==> src/rtl/vga_sync_generator_pkg.sv <==
// rtl/vga_sync_generator_pkg.sv - 640x480@60 timing defaults and phase type for the VGA sync generator
package vga_pkg;

  localparam int VGA_CNT_W    = 10;

  localparam int VGA_H_ACTIVE = 640;
  localparam int VGA_H_FRONT  = 16;
  localparam int VGA_H_SYNC   = 96;
  localparam int VGA_H_BACK   = 48;
  localparam int VGA_H_TOTAL  = VGA_H_ACTIVE + VGA_H_FRONT + VGA_H_SYNC + VGA_H_BACK;

  localparam int VGA_V_ACTIVE = 480;
  localparam int VGA_V_FRONT  = 10;
  localparam int VGA_V_SYNC   = 2;
  localparam int VGA_V_BACK   = 33;
  localparam int VGA_V_TOTAL  = VGA_V_ACTIVE + VGA_V_FRONT + VGA_V_SYNC + VGA_V_BACK;

  typedef enum logic [1:0] {
    ACTIVE = 2'd0,
    FRONT  = 2'd1,
    SYNC   = 2'd2,
    BACK   = 2'd3
  } vga_phase_t;

endpackage

==> src/rtl/vga_sync_generator_if.sv <==
// rtl/vga_sync_generator_if.sv - VGA timing bundle towards the pixel printer and the DAC pins
interface vga_sync_generator_if;
  import vga_pkg::*;

  logic [VGA_CNT_W-1:0] pixel_x;
  logic [VGA_CNT_W-1:0] pixel_y;
  logic                 video_on;
  logic                 frame_start;
  logic                 hsync_n;
  logic                 vsync_n;
  logic                 blank_n;
  logic                 sync_n;

  modport master (
    output pixel_x, pixel_y, video_on, frame_start,
    output hsync_n, vsync_n, blank_n, sync_n
  );

  modport slave (
    input pixel_x, pixel_y, video_on, frame_start,
    input hsync_n, vsync_n, blank_n, sync_n
  );

endinterface

==> src/rtl/vga_sync_generator_axis_counter.sv <==
// rtl/vga_sync_generator_axis_counter.sv - one timing axis: counter plus ACTIVE/FRONT/SYNC/BACK phase FSM
module vga_axis_counter
  import vga_pkg::*;
#(
  parameter int ACTIVE_LEN = VGA_H_ACTIVE,
  parameter int FRONT_LEN  = VGA_H_FRONT,
  parameter int SYNC_LEN   = VGA_H_SYNC,
  parameter int BACK_LEN   = VGA_H_BACK
) (
  input  logic                 vga_clk,
  input  logic                 rst_n,
  input  logic                 en,
  output logic [VGA_CNT_W-1:0] count_o,
  output vga_phase_t           phase_o,
  output logic                 wrap_o
);

  localparam int W     = VGA_CNT_W;
  localparam int TOTAL = ACTIVE_LEN + FRONT_LEN + SYNC_LEN + BACK_LEN;

  // Last count of each phase; the phase advances on the edge leaving that count.
  localparam logic [W-1:0] ACTIVE_END = W'(ACTIVE_LEN - 1);
  localparam logic [W-1:0] FRONT_END  = W'(ACTIVE_LEN + FRONT_LEN - 1);
  localparam logic [W-1:0] SYNC_END   = W'(ACTIVE_LEN + FRONT_LEN + SYNC_LEN - 1);
  localparam logic [W-1:0] LAST       = W'(TOTAL - 1);

  logic [W-1:0] count_q;
  logic [W-1:0] count_d;
  vga_phase_t   phase_q;

  always_comb begin
    count_d = count_q;
    if (en) begin
      count_d = (count_q == LAST) ? '0 : count_q + W'(1);
    end
  end

  always_ff @(posedge vga_clk or negedge rst_n) begin
    if (!rst_n) begin
      count_q <= '0;
      phase_q <= ACTIVE;
    end else begin
      count_q <= count_d;
      if (en) begin
        case (phase_q)
          ACTIVE: if (count_q == ACTIVE_END) phase_q <= FRONT;
          FRONT:  if (count_q == FRONT_END)  phase_q <= SYNC;
          SYNC:   if (count_q == SYNC_END)   phase_q <= BACK;
          BACK:   if (count_q == LAST)       phase_q <= ACTIVE;
        endcase
      end
    end
  end

  assign count_o = count_q;
  assign phase_o = phase_q;
  assign wrap_o  = en && (count_q == LAST);

endmodule

==> src/rtl/vga_sync_generator.sv <==
// rtl/vga_sync_generator.sv - 640x480@60 VGA sync generator; VGA_PIPE_ALIGN_EN delays hsync_n/vsync_n/blank_n by one clock
module vga_sync_generator
  import vga_pkg::*;
#(
  parameter int H_ACTIVE = VGA_H_ACTIVE,
  parameter int H_FRONT  = VGA_H_FRONT,
  parameter int H_SYNC   = VGA_H_SYNC,
  parameter int H_BACK   = VGA_H_BACK,
  parameter int V_ACTIVE = VGA_V_ACTIVE,
  parameter int V_FRONT  = VGA_V_FRONT,
  parameter int V_SYNC   = VGA_V_SYNC,
  parameter int V_BACK   = VGA_V_BACK
) (
  input  logic                  vga_clk,
  input  logic                  rst_n,
  vga_sync_generator_if.master  vga
);

  logic                 running_q;
  logic [VGA_CNT_W-1:0] h_count;
  logic [VGA_CNT_W-1:0] v_count;
  vga_phase_t           h_phase;
  vga_phase_t           v_phase;
  logic                 h_wrap;
  logic                 v_wrap;
  logic                 video_on;
  logic                 hsync_raw;
  logic                 vsync_raw;

  // First edge after reset release only arms the counters, so (0,0) is held one extra clock.
  always_ff @(posedge vga_clk or negedge rst_n) begin
    if (!rst_n) begin
      running_q <= 1'b0;
    end else begin
      running_q <= 1'b1;
    end
  end

  vga_axis_counter #(
    .ACTIVE_LEN (H_ACTIVE),
    .FRONT_LEN  (H_FRONT),
    .SYNC_LEN   (H_SYNC),
    .BACK_LEN   (H_BACK)
  ) u_h_counter (
    .vga_clk (vga_clk),
    .rst_n   (rst_n),
    .en      (running_q),
    .count_o (h_count),
    .phase_o (h_phase),
    .wrap_o  (h_wrap)
  );

  vga_axis_counter #(
    .ACTIVE_LEN (V_ACTIVE),
    .FRONT_LEN  (V_FRONT),
    .SYNC_LEN   (V_SYNC),
    .BACK_LEN   (V_BACK)
  ) u_v_counter (
    .vga_clk (vga_clk),
    .rst_n   (rst_n),
    .en      (h_wrap),
    .count_o (v_count),
    .phase_o (v_phase),
    .wrap_o  (v_wrap)
  );

  assign video_on  = running_q && (h_phase == ACTIVE) && (v_phase == ACTIVE);
  assign hsync_raw = (h_phase != SYNC);
  assign vsync_raw = (v_phase != SYNC);

  assign vga.pixel_x     = h_count;
  assign vga.pixel_y     = v_count;
  assign vga.video_on    = video_on;
  assign vga.frame_start = running_q && (h_count == '0) && (v_count == '0);
  assign vga.sync_n      = 1'b0;

`ifdef VGA_PIPE_ALIGN_EN
  logic hsync_q;
  logic vsync_q;
  logic blank_q;

  // Matches the printer's registered RGB so DAC controls and colour land on the same clock.
  always_ff @(posedge vga_clk or negedge rst_n) begin
    if (!rst_n) begin
      hsync_q <= 1'b1;
      vsync_q <= 1'b1;
      blank_q <= 1'b0;
    end else begin
      hsync_q <= hsync_raw;
      vsync_q <= vsync_raw;
      blank_q <= video_on;
    end
  end

  assign vga.hsync_n = hsync_q;
  assign vga.vsync_n = vsync_q;
  assign vga.blank_n = blank_q;
`else
  assign vga.hsync_n = hsync_raw;
  assign vga.vsync_n = vsync_raw;
  assign vga.blank_n = video_on;
`endif

endmodule

==> src/flat_wrapper.sv <==
// flat-port wrapper written by rule: the top's interface ports become plain ports
module vga_sync_generator_flat import vga_pkg::*;
#(
  parameter int H_ACTIVE = VGA_H_ACTIVE,
  parameter int H_FRONT  = VGA_H_FRONT,
  parameter int H_SYNC   = VGA_H_SYNC,
  parameter int H_BACK   = VGA_H_BACK,
  parameter int V_ACTIVE = VGA_V_ACTIVE,
  parameter int V_FRONT  = VGA_V_FRONT,
  parameter int V_SYNC   = VGA_V_SYNC,
  parameter int V_BACK   = VGA_V_BACK
)
  (vga_clk, rst_n, vga_pixel_x, vga_pixel_y, vga_video_on, vga_frame_start, vga_hsync_n, vga_vsync_n, vga_blank_n, vga_sync_n);
  vga_sync_generator_if vga_i ();
  input  logic vga_clk;
  input  logic rst_n;
  output wire logic [$bits(vga_i.pixel_x)-1:0] vga_pixel_x;
  output wire logic [$bits(vga_i.pixel_y)-1:0] vga_pixel_y;
  output wire logic [$bits(vga_i.video_on)-1:0] vga_video_on;
  output wire logic [$bits(vga_i.frame_start)-1:0] vga_frame_start;
  output wire logic [$bits(vga_i.hsync_n)-1:0] vga_hsync_n;
  output wire logic [$bits(vga_i.vsync_n)-1:0] vga_vsync_n;
  output wire logic [$bits(vga_i.blank_n)-1:0] vga_blank_n;
  output wire logic [$bits(vga_i.sync_n)-1:0] vga_sync_n;
  assign vga_pixel_x = vga_i.pixel_x;
  assign vga_pixel_y = vga_i.pixel_y;
  assign vga_video_on = vga_i.video_on;
  assign vga_frame_start = vga_i.frame_start;
  assign vga_hsync_n = vga_i.hsync_n;
  assign vga_vsync_n = vga_i.vsync_n;
  assign vga_blank_n = vga_i.blank_n;
  assign vga_sync_n = vga_i.sync_n;
  vga_sync_generator #(.H_ACTIVE(H_ACTIVE), .H_FRONT(H_FRONT), .H_SYNC(H_SYNC), .H_BACK(H_BACK), .V_ACTIVE(V_ACTIVE), .V_FRONT(V_FRONT), .V_SYNC(V_SYNC), .V_BACK(V_BACK)) u_core (.vga_clk(vga_clk), .rst_n(rst_n), .vga(vga_i));
endmodule
==> config.mk <==
export PLATFORM = asap7
export DESIGN_NAME = vga_sync_generator_flat
export DESIGN_NICKNAME = d
export VERILOG_FILES = /design/src/rtl/vga_sync_generator_pkg.sv /design/src/rtl/vga_sync_generator_if.sv /design/src/rtl/vga_sync_generator_axis_counter.sv /design/src/rtl/vga_sync_generator.sv /design/src/flat_wrapper.sv
export SDC_FILE = /design/constraint.sdc
export NUM_CORES = 1
export LEC_CHECK = 0
export BUFFER_PORTS_ARGS = -buffer_cell BUFx2_ASAP7_75t_R
export CAP_MARGIN = 15
export CORE_MARGIN = 1
export CORE_UTILIZATION = 45
export CORNER = BC
export DETAILED_ROUTE_END_ITERATION = 8
export PLACE_DENSITY = 0.63
export SLEW_MARGIN = 25
export SYNTH_ARGS = -nofsm -noshare
export SYNTH_HDL_FRONTEND = slang
export SYNTH_HIERARCHICAL = 1
export SYNTH_MINIMUM_KEEP_SIZE = 0
export SYNTH_SLANG_ARGS = --single-unit
==> constraint.sdc <==
# times in ps, capacitances in fF
create_clock -name vga_clk -period 550 [get_ports vga_clk]
set_input_delay 55 -clock vga_clk [delete_from_list [all_inputs] [get_ports vga_clk]]
set_output_delay 55 -clock vga_clk [all_outputs]
set_load 2 [all_outputs]
==> flow_metrics.env, run 1 <==
export IMPL_worst_path_stages=11
export IMPL_die_x_um=9.070
export IMPL_p_leak_nw=14.13
export IMPL_grt_usage=0.06886
export IMPL_cts_setup_buffers=0
export IMPL_power_density_nw_per_um2=6834
export IMPL_holdCritPathClass="in2async"
export IMPL_switching_share=0.3717
export IMPL_max_stage_delay_ps=56
export IMPL_path_cells="OR3x2, NOR2x1, AND5x1, NAND2x1, INVx1, INVx1, OR3x1, OR3x1, OR3x1, INVx1, AO21x2"
export IMPL_fmax_mhz=3048
export IMPL_ctsHoldBuffers=0
export IMPL_numCtsBuffers=3
export IMPL_cp_required_ps=578
export IMPL_path_buf_inv=3
export IMPL_run_status="finished clean"
export IMPL_crit_path_max_fanout=6
export IMPL_seq_area_um2=9.477
export IMPL_drt_initial_drc_count=23
export IMPL_cp_arrival_ps=356
export IMPL_clock_latency_ps=37
export IMPL_core_area_um2=47.39
export IMPL_gp_congestion=0.5393
export IMPL_maxCapViolations=0
export IMPL_drive_above_1_share=0.3163
export IMPL_clk_path_buf_depth=2
export IMPL_port_buffers=26
export IMPL_rsz0062_at_grt="no"
export IMPL_drc=0
export IMPL_finalSetupViolCount=0
export IMPL_grt_pass1_wl_um=706
export IMPL_period_needed_ps=328.1
export IMPL_fin_nets=218
export IMPL_cts_resized=0
export IMPL_slew_headroom=0.7383
export IMPL_synth_area_um2=22.50
export IMPL_drv_slew=0
export IMPL_top_level_ports=28
export IMPL_cts_sinks=25
export IMPL_reg2regPathDepth=11
export IMPL_row_count=25
export IMPL_first_pass_iters=3
export IMPL_path_clk_slew_ps=32
export IMPL_fp_dieArea_um2=82.26
export IMPL_postSynthCellCount=167
export IMPL_start_kind="flop"
export IMPL_grt_overflow=0
export IMPL_yosys_warnings=35
export IMPL_cts_htree_levels=1
export IMPL_cp_end_kind="flop"
export IMPL_vias=1625
export IMPL_cp_slowest_cell="DFFASRHQNx1"
export IMPL_hold_viol=0
export IMPL_hpwl_um=344.3
export IMPL_finalCritPeriodShare=0.5965
export IMPL_die_y_um=9.070
export IMPL_share_comb_of_total_power=0.377
export IMPL_num_antenna_cells=0
export IMPL_worst_pin_slew_ps=83.74
export IMPL_multi_input_area_um2=10.92
export IMPL_internal_power_mw=0.1154
export IMPL_skew_ps=3.118
export IMPL_ir_drop_uv=1296
export IMPL_power_switching_mw=0.06827
export IMPL_grt_pass1_vias=1481
export IMPL_syn_to_final_growth_pct=19.44
export IMPL_p_seq_frac=0.395
export IMPL_crit_type="reg2reg"
export IMPL_grt_max_degree=26
export IMPL_hold_slack_ps=23.09
export IMPL_p_clk_frac=0.228
export IMPL_initial_core_util=0.4748
export IMPL_fill_cells=276
export IMPL_routed_wl_um=448
export IMPL_path_delay_family="simple AND/OR/NAND/NOR gates"
export IMPL_root_buffer="BUFx2"
export IMPL_cts_tree="built"
export IMPL_postRouteAntennaNets=0
export IMPL_setup_tns_ps=0
export IMPL_avgRoutedWirePerCell_um=1.691
export IMPL_post_route_util=0.5671
export IMPL_syn_avg_cell_area_um2=0.1347
export IMPL_vias_per_cell=6.132
[placed cells by master (no fill, tap or decap), drive strengths merged]
master,count
NOR3,1
AO21,4
OA211,4
AO31,1
AND5,1
NOR2,7
OAI22,1
AND2,6
OAI21,4
AOI211,1
NAND2,9
BUF,30
XOR2,1
OR5,6
TIELO,1
AND4,4
AND3,6
DFFASRHQN,25
OR3,12
AOI21,3
TIEHI,26
OR2,4
OA21,6
XNOR2,10
INV,33
OR4,9
[stage by stage]
step,power (mW),setup WS [ps],instance area (um2),std cells
after floorplan,0.1255,245.0,23.50,190
after global routing,0.1894,213.0,26.87,265
after detailed placement,0.1433,227.6,26.42,261
after global placement,0.1426,233.7,26.42,261
final,0.1836,221.9,26.87,265
after CTS,0.1840,224.3,26.87,265
[per-layer routing]
| layer | vias to the layer above | global-route usage | wire [um] |
|---|---|---|---|
| M7 | - | 0 | 0 |
| M5 | 0 | 0.01840 | 15 |
| M2 | 907 | 0.1697 | 183 |
| M6 | 0 | 0 | 0 |
| M4 | 16 | 0.02172 | 40 |
| M1 | 622 | - | - |
| M3 | 80 | 0.1269 | 209 |
[sequential cells by signal (all words and copies together) (netlist names)]
signal and cells:
u_core/u_v_counter/count_o 10, u_core/u_h_counter/phase_o 2, u_core/u_h_counter/count_o 10, u_core/u_v_counter/phase_o 2, u_core/running_q 1
[power by group through the flow]
stage / sequential, mW / combinational [mW] / clock [mW]
2_1_floorplan: 0.0727 / 0.0529 / 0
3_3_place_gp: 0.0739 / 0.0687 / 0
3_5_place_dp: 0.0744 / 0.0690 / 0
4_1_cts: 0.0727 / 0.0693 / 0.0421
5_1_grt: 0.0734 / 0.0719 / 0.0441
6_report: 0.0726 / 0.0692 / 0.0419
[final timing paths]
| check | from | to | slack [ps] |
|---|---|---|---|
| max in group asynchronous | rst_n | u_core/u_h_counter/count_o[3] | 506 |
| hold reg to reg | u_core/u_v_counter/phase_o[1] | u_core/u_v_counter/phase_o[1] | 47 |
| setup / recovery | u_core/u_h_counter/count_o[3] | u_core/u_v_counter/count_o[9] | 222 |
| min in group vga_clk | u_core/u_v_counter/phase_o[1] | u_core/u_v_counter/phase_o[1] | 47 |
| setup reg to reg | u_core/u_h_counter/count_o[3] | u_core/u_v_counter/count_o[9] | 222 |
| hold / removal | rst_n | u_core/u_v_counter/phase_o[0] | 23 |
[final cells by class]
type / instances / area share
Multi-Input combinational cell: 100 / 0.4064
Tap cell: 50 / 0.05426
Inverter: 33 / 0.05534
Sequential cell: 25 / 0.3527
Tie cell: 27 / 0.04395
Timing Repair Buffer: 26 / 0.07054
Clock buffer: 4 / 0.01682
(Power assumes the default switching activity.)
==> run 2, diff against run 1 <==
--- a/config.mk
+++ b/config.mk
@@ -11,7 +11,7 @@
 export CORE_UTILIZATION = 45
 export CORNER = BC
 export DETAILED_ROUTE_END_ITERATION = 8
-export PLACE_DENSITY = 0.63
+export PLACE_DENSITY = 0.66
 export SLEW_MARGIN = 25
 export SYNTH_ARGS = -nofsm -noshare
 export SYNTH_HDL_FRONTEND = slang
==> constraint.sdc (replaced) <==
# times in ps, capacitances in fF
create_clock -name vga_clk -period 280 [get_ports vga_clk]
set_input_delay 28 -clock vga_clk [delete_from_list [all_inputs] [get_ports vga_clk]]
set_output_delay 28 -clock vga_clk [all_outputs]
set_load 2 [all_outputs]
==> flow_metrics.env, run 2 (synthesis results as in run 1) <==
export IMPL_hold_slack_ps=9.037
export IMPL_grt_pass1_vias=1586
export IMPL_cp_arrival_ps=299
export IMPL_cpMostUsedCell="OR3x1"
export IMPL_slew_headroom=0.7418
export IMPL_holdCritPathClass="in2async"
export IMPL_hold_viol=0
export IMPL_avgRoutedWirePerCell_um=1.636
export IMPL_cts_tree="built"
export IMPL_rsz0062_at_grt="no"
export IMPL_grt_max_degree=26
export IMPL_maxCapViolations=0
export IMPL_fin_nets=228
export IMPL_drive_above_1_share=0.3644
export IMPL_core_area_um2=47.39
export IMPL_routed_wl_um=450
export IMPL_top_level_ports=28
export IMPL_postRouteAntennaNets=0
export IMPL_drc=0
export IMPL_final_cell_mix="31 x BUFx2, 29 x INVx1, 26 x TIEHIx1"
export IMPL_power_density_nw_per_um2=13090
export IMPL_grt_usage=0.06957
export IMPL_first_pass_iters=3
export IMPL_drv_slew=0
export IMPL_syn_to_final_growth_pct=23.85
export IMPL_fmax_mhz=3651
export IMPL_hpwl_um=356.3
export IMPL_die_y_um=9.070
export IMPL_initial_core_util=0.4748
export IMPL_start_kind="flop"
export IMPL_vias=1706
export IMPL_finalCritPeriodShare=0.9783
export IMPL_max_stage_delay_ps=48
export IMPL_port_buffers=26
export IMPL_path_delay_family="simple AND/OR/NAND/NOR gates"
export IMPL_vias_per_cell=6.204
export IMPL_clk_path_buf_depth=2
export IMPL_setup_slack_ps=6.073
export IMPL_clock_latency_ps=37
export IMPL_path_buf_inv=3
export IMPL_row_count=25
export IMPL_crit_path_max_fanout=6
export IMPL_cp_required_ps=305
export IMPL_path_cells="OR3x2, NOR2x1, AND5x2, NAND2x2, INVx3, INVx3, OR3x1, OR3x1, OR3x1, INVx1, AO21x2"
export IMPL_cp_end_kind="flop"
export IMPL_p_leak_nw=15.17
export IMPL_root_buffer="BUFx2"
export IMPL_run_status="finished clean"
export IMPL_grt_pass1_wl_um=718
export IMPL_numCtsBuffers=3
export IMPL_drt_initial_drc_count=29
export IMPL_num_antenna_cells=0
export IMPL_setup_tns_ps=0
export IMPL_cts_htree_levels=1
export IMPL_cts_sinks=25
export IMPL_worst_pin_slew_ps=82.63
export IMPL_period_needed_ps=273.9
export IMPL_fp_dieArea_um2=82.26
export IMPL_crit_type="reg2reg"
export IMPL_final_common_cell="BUFx2"
export IMPL_post_place_ws_ps=7.616
export IMPL_grt_overflow=0
export IMPL_ir_drop_uv=2838
export IMPL_path_clk_slew_ps=31
export IMPL_gp_congestion=0.5285
export IMPL_fill_cells=272
export IMPL_die_x_um=9.070
export IMPL_cp_slowest_cell="DFFASRHQNx1"
export IMPL_finalSetupViolCount=0
export IMPL_skew_ps=3.567
[run 2: cell types whose count changed in the layout (fill, tap and decap cells not counted), sizes merged]
cell / previous run / this run
BUF: 30 / 40
[run 2: path summary, 6_finish.rpt]
kind                                                from                            end  slack (ps)  cells past startpoint
min                                                rst_n  u_core/u_h_counter/phase_o[0]           9                      2
min in group vga_clk       u_core/u_v_counter/phase_o[1]  u_core/u_v_counter/phase_o[1]          46                      1
max in group asynchronous                          rst_n  u_core/u_v_counter/count_o[2]         250                      2
min reg2reg                u_core/u_v_counter/phase_o[1]  u_core/u_v_counter/phase_o[1]          46                      1
max reg2reg                u_core/u_h_counter/count_o[3]  u_core/u_v_counter/count_o[9]           6                     11
max                        u_core/u_h_counter/count_o[3]  u_core/u_v_counter/count_o[9]           6                     11
[run 2: metrics by stage]
| step | instances | util | area (um2) | total power, mW |
|---|---|---|---|---|
| after floorplan | 190 | - | 23.79 | 0.2476 |
| after global placement | 267 | 0.5748 | 27.24 | 0.2980 |
| after detailed placement | 267 | 0.5748 | 27.24 | 0.3006 |
| after CTS | 272 | 0.5825 | 27.60 | 0.3592 |
| after global routing | 275 | 0.5880 | 27.86 | 0.3757 |
| final | 275 | 0.5880 | 27.86 | 0.3647 |
[run 2: worst reg2reg max path, stage by stage (launching register included)]
cell and delay, ps:
DFFASRHQNx1 48, OR3x2 29, NOR2x1 12, AND5x2 35
NAND2x2 12, INVx3 12, INVx3 9, OR3x1 25
OR3x1 27, OR3x1 25, INVx1 11, AO21x2 17
[run 2: layout make-up]
cell class              count  area (um2)  area share
clock buffers               4      0.2916     0.01047
inverters                  33       1.545     0.05547
tie cells                  27       1.181     0.04239
repair buffers             36       2.756     0.09890
flip-flops and latches     25       9.477      0.3401
multi-input cells         100       11.15      0.4003
well taps                  50       1.458     0.05233
[run 2: power by group]
group | total, mW | internal [mW] | switching [mW]
combinational | 0.172 | 0.0882 | 0.0841
sequential | 0.132 | 0.118 | 0.0139
clock | 0.0603 | 0.0192 | 0.0410
[run 2: timing repair]
action / 4_1_cts / 5_1_grt
endpoints found under the hold margin: 9 / 0
setup buffers: 0 / 3
gates resized for setup: 0 / 0
hold buffers: 1 / 0
endpoints found under the setup margin: 0 / 1
[run 2: per-layer routing]
metal  GRT usage  part of all wire  wire (um)
M7             0                 0          0
M6             0                 0          0
M5       0.02327             0.036         16
M4       0.01758             0.091         41
M3        0.1393              0.50        223
M2        0.1582              0.38        169
==> run 3, diff against run 2 <==
--- a/config.mk
+++ b/config.mk
@@ -11,7 +11,7 @@
 export CORE_UTILIZATION = 45
 export CORNER = BC
 export DETAILED_ROUTE_END_ITERATION = 8
-export PLACE_DENSITY = 0.66
+export PLACE_DENSITY = 0.63
 export SLEW_MARGIN = 25
 export SYNTH_ARGS = -nofsm -noshare
 export SYNTH_HDL_FRONTEND = slang
==> constraint.sdc (replaced) <==
# times in ps, capacitances in fF
create_clock -name vga_clk -period 279 [get_ports vga_clk]
set_input_delay 27.9 -clock vga_clk [delete_from_list [all_inputs] [get_ports vga_clk]]
set_output_delay 27.9 -clock vga_clk [all_outputs]
set_load 2 [all_outputs]
==> flow_metrics.env, run 3 (synthesis results as in run 1) <==
export IMPL_run_status="finished clean"
export IMPL_die_x_um=9.070
export IMPL_final_common_cell="BUFx2"
export IMPL_routed_wl_um=453
export IMPL_p_leak_nw=15.76
export IMPL_path_delay_family="simple AND/OR/NAND/NOR gates"
export IMPL_hold_viol=0
export IMPL_cpMostUsedCell="OR3x1"
export IMPL_crit_path_max_fanout=6
export IMPL_hpwl_um=358.2
export IMPL_final_cell_mix="31 x BUFx2, 29 x INVx1, 26 x TIEHIx1"
export IMPL_cts_htree_levels=1
export IMPL_path_buf_inv=3
export IMPL_place_area_um2=27.32
export IMPL_row_count=25
export IMPL_maxCapViolations=0
export IMPL_period_needed_ps=272.8
export IMPL_path_cells="OR3x2, NOR2x1, AND5x2, NAND2x2, INVx3, INVx3, OR3x1, OR3x1, OR3x1, INVx1, AO21x2"
export IMPL_clk_path_buf_depth=2
export IMPL_numCtsBuffers=3
export IMPL_first_pass_iters=2
export IMPL_holdCritPathClass="in2async"
export IMPL_finalCritPeriodShare=0.9776
export IMPL_clock_latency_ps=36
export IMPL_start_kind="flop"
export IMPL_wl_m3_um=218
export IMPL_finalPower_mw=0.3760
export IMPL_path_clk_slew_ps=31
export IMPL_die_y_um=9.070
export IMPL_cp_arrival_ps=298
export IMPL_initial_core_util=0.4748
export IMPL_worst_path_stages=11
export IMPL_core_area_um2=47.39
export IMPL_stdcell_area_um2=28.39
export IMPL_setup_tns_ps=0
export IMPL_reg2regPathDepth=11
export IMPL_grt_pass1_wl_um=722
export IMPL_final_cells=281
export IMPL_fp_dieArea_um2=82.26
export IMPL_max_stage_delay_ps=47
export IMPL_drt_initial_drc_count=17
export IMPL_vias_per_cell=6.196
export IMPL_crit_type="reg2reg"
export IMPL_drt_m2_wl_um=171
export IMPL_power_density_nw_per_um2=13250
export IMPL_cts_sinks=25
export IMPL_fin_nets=234
export IMPL_fmax_mhz=3666
export IMPL_postRouteAntennaNets=0
export IMPL_finalSetupViolCount=0
export IMPL_regToRegStartpoint="u_core/u_h_counter/count_o[3]"
export IMPL_rsz0062_at_grt="no"
export IMPL_worst_pin_slew_ps=82.12
export IMPL_avgRoutedWirePerCell_um=1.612
export IMPL_syn_to_final_growth_pct=26.18
export IMPL_port_buffers=26
export IMPL_cp_end_kind="flop"
export IMPL_crit_end="u_core/u_v_counter/count_o[9]"
export IMPL_ir_drop_uv=3321
export IMPL_grt_usage=0.07005
export IMPL_drive_above_1_share=0.3810
export IMPL_gp_congestion=0.5289
export IMPL_cts_tree="built"
export IMPL_drc=0
export IMPL_rrSetupSlack_ps=6
export IMPL_reg2reg_to="u_core/u_v_counter/count_o[9]"
export IMPL_critPathLaunch="u_core/u_h_counter/count_o[3]"
export IMPL_num_antenna_cells=0
export IMPL_grt_pass1_vias=1571
export IMPL_grt_max_degree=26
export IMPL_grt_overflow=0
export IMPL_m4_length_um=44
export IMPL_cp_slowest_cell="DFFASRHQNx1"
export IMPL_slew_headroom=0.7434
export IMPL_top_level_ports=28
export IMPL_drv_slew=0
export IMPL_cp_required_ps=304
export IMPL_maxUsedRoutingLayer="M5"
export IMPL_vias=1741
export IMPL_root_buffer="BUFx2"
export IMPL_place_inst=268
export IMPL_skew_ps=2.905
[run 3: changes by cell type in the layout (fill, tap and decap cells not counted)]
cell   change
BUFx3      +6
[run 3: how the worst min path moves through the flow]
stage | startpoint | end | slack [ps] | cells after the start
CTS | rst_n | u_core/u_v_counter/phase_o[1] | 10 | 2
global placement | rst_n | u_core/u_v_counter/phase_o[1] | 42 | 1
finish | rst_n | u_core/u_h_counter/phase_o[0] | 9 | 2
detailed placement | rst_n | u_core/u_v_counter/phase_o[1] | 42 | 1
floorplan | rst_n | u_core/running_q | 11 | 0
global route | rst_n | u_core/u_v_counter/phase_o[1] | 11 | 2
[run 3: worst register-to-register path, stage delays in order, from the launching register on]
cell and delay (ps):
DFFASRHQNx1 47, OR3x2 29, NOR2x1 12, AND5x2 35, NAND2x2 12, INVx3 14, INVx3 11, OR3x1 24
OR3x1 26, OR3x1 25, INVx1 10, AO21x2 16
[run 3: per-layer routing]
| metal | global-route usage | up-vias |
|---|---|---|
| M1 | - | 654 |
| M2 | 0.1683 | 964 |
| M3 | 0.1337 | 105 |
| M4 | 0.02017 | 18 |
| M5 | 0.01948 | 0 |
| M6 | 0 | 0 |
| M7 | 0 | - |
[run 3: cell type report]
| class | instances | area, um2 |
|---|---|---|
| clock buffers | 4 | 0.2916 |
| multi-input cells | 100 | 11.15 |
| repair buffers | 42 | 3.281 |
| tie cells | 27 | 1.181 |
| well taps | 50 | 1.458 |
| flip-flops and latches | 25 | 9.477 |
| fillers | 274 | 19.00 |
| inverters | 33 | 1.545 |
[run 3: what timing repair did]
item / in CTS / in global routing
setup endpoints to repair: 0 / 1
resized for setup: 0 / 0
setup buffers: 0 / 8
hold buffers: 1 / 0
endpoints found under the hold margin: 7 / 0
[run 3: metrics by stage]
step,utilization,setup WS (ps),hold slack (ps)
final,0.5991,6.243,9.109
after global routing,0.5991,0.03214,10.68
after CTS,0.5843,1.928,10.32
after detailed placement,0.5766,6.842,42.44
after global placement,0.5766,12.00,42.16
after floorplan,-,0.7150,11.00
[run 3: report_power, final]
part / switching, mW / internal, mW / leakage (nW)
Clock: 0.0413 / 0.0193 / 0.174
Combinational: 0.0869 / 0.0962 / 13.0
Sequential: 0.0137 / 0.119 / 2.62
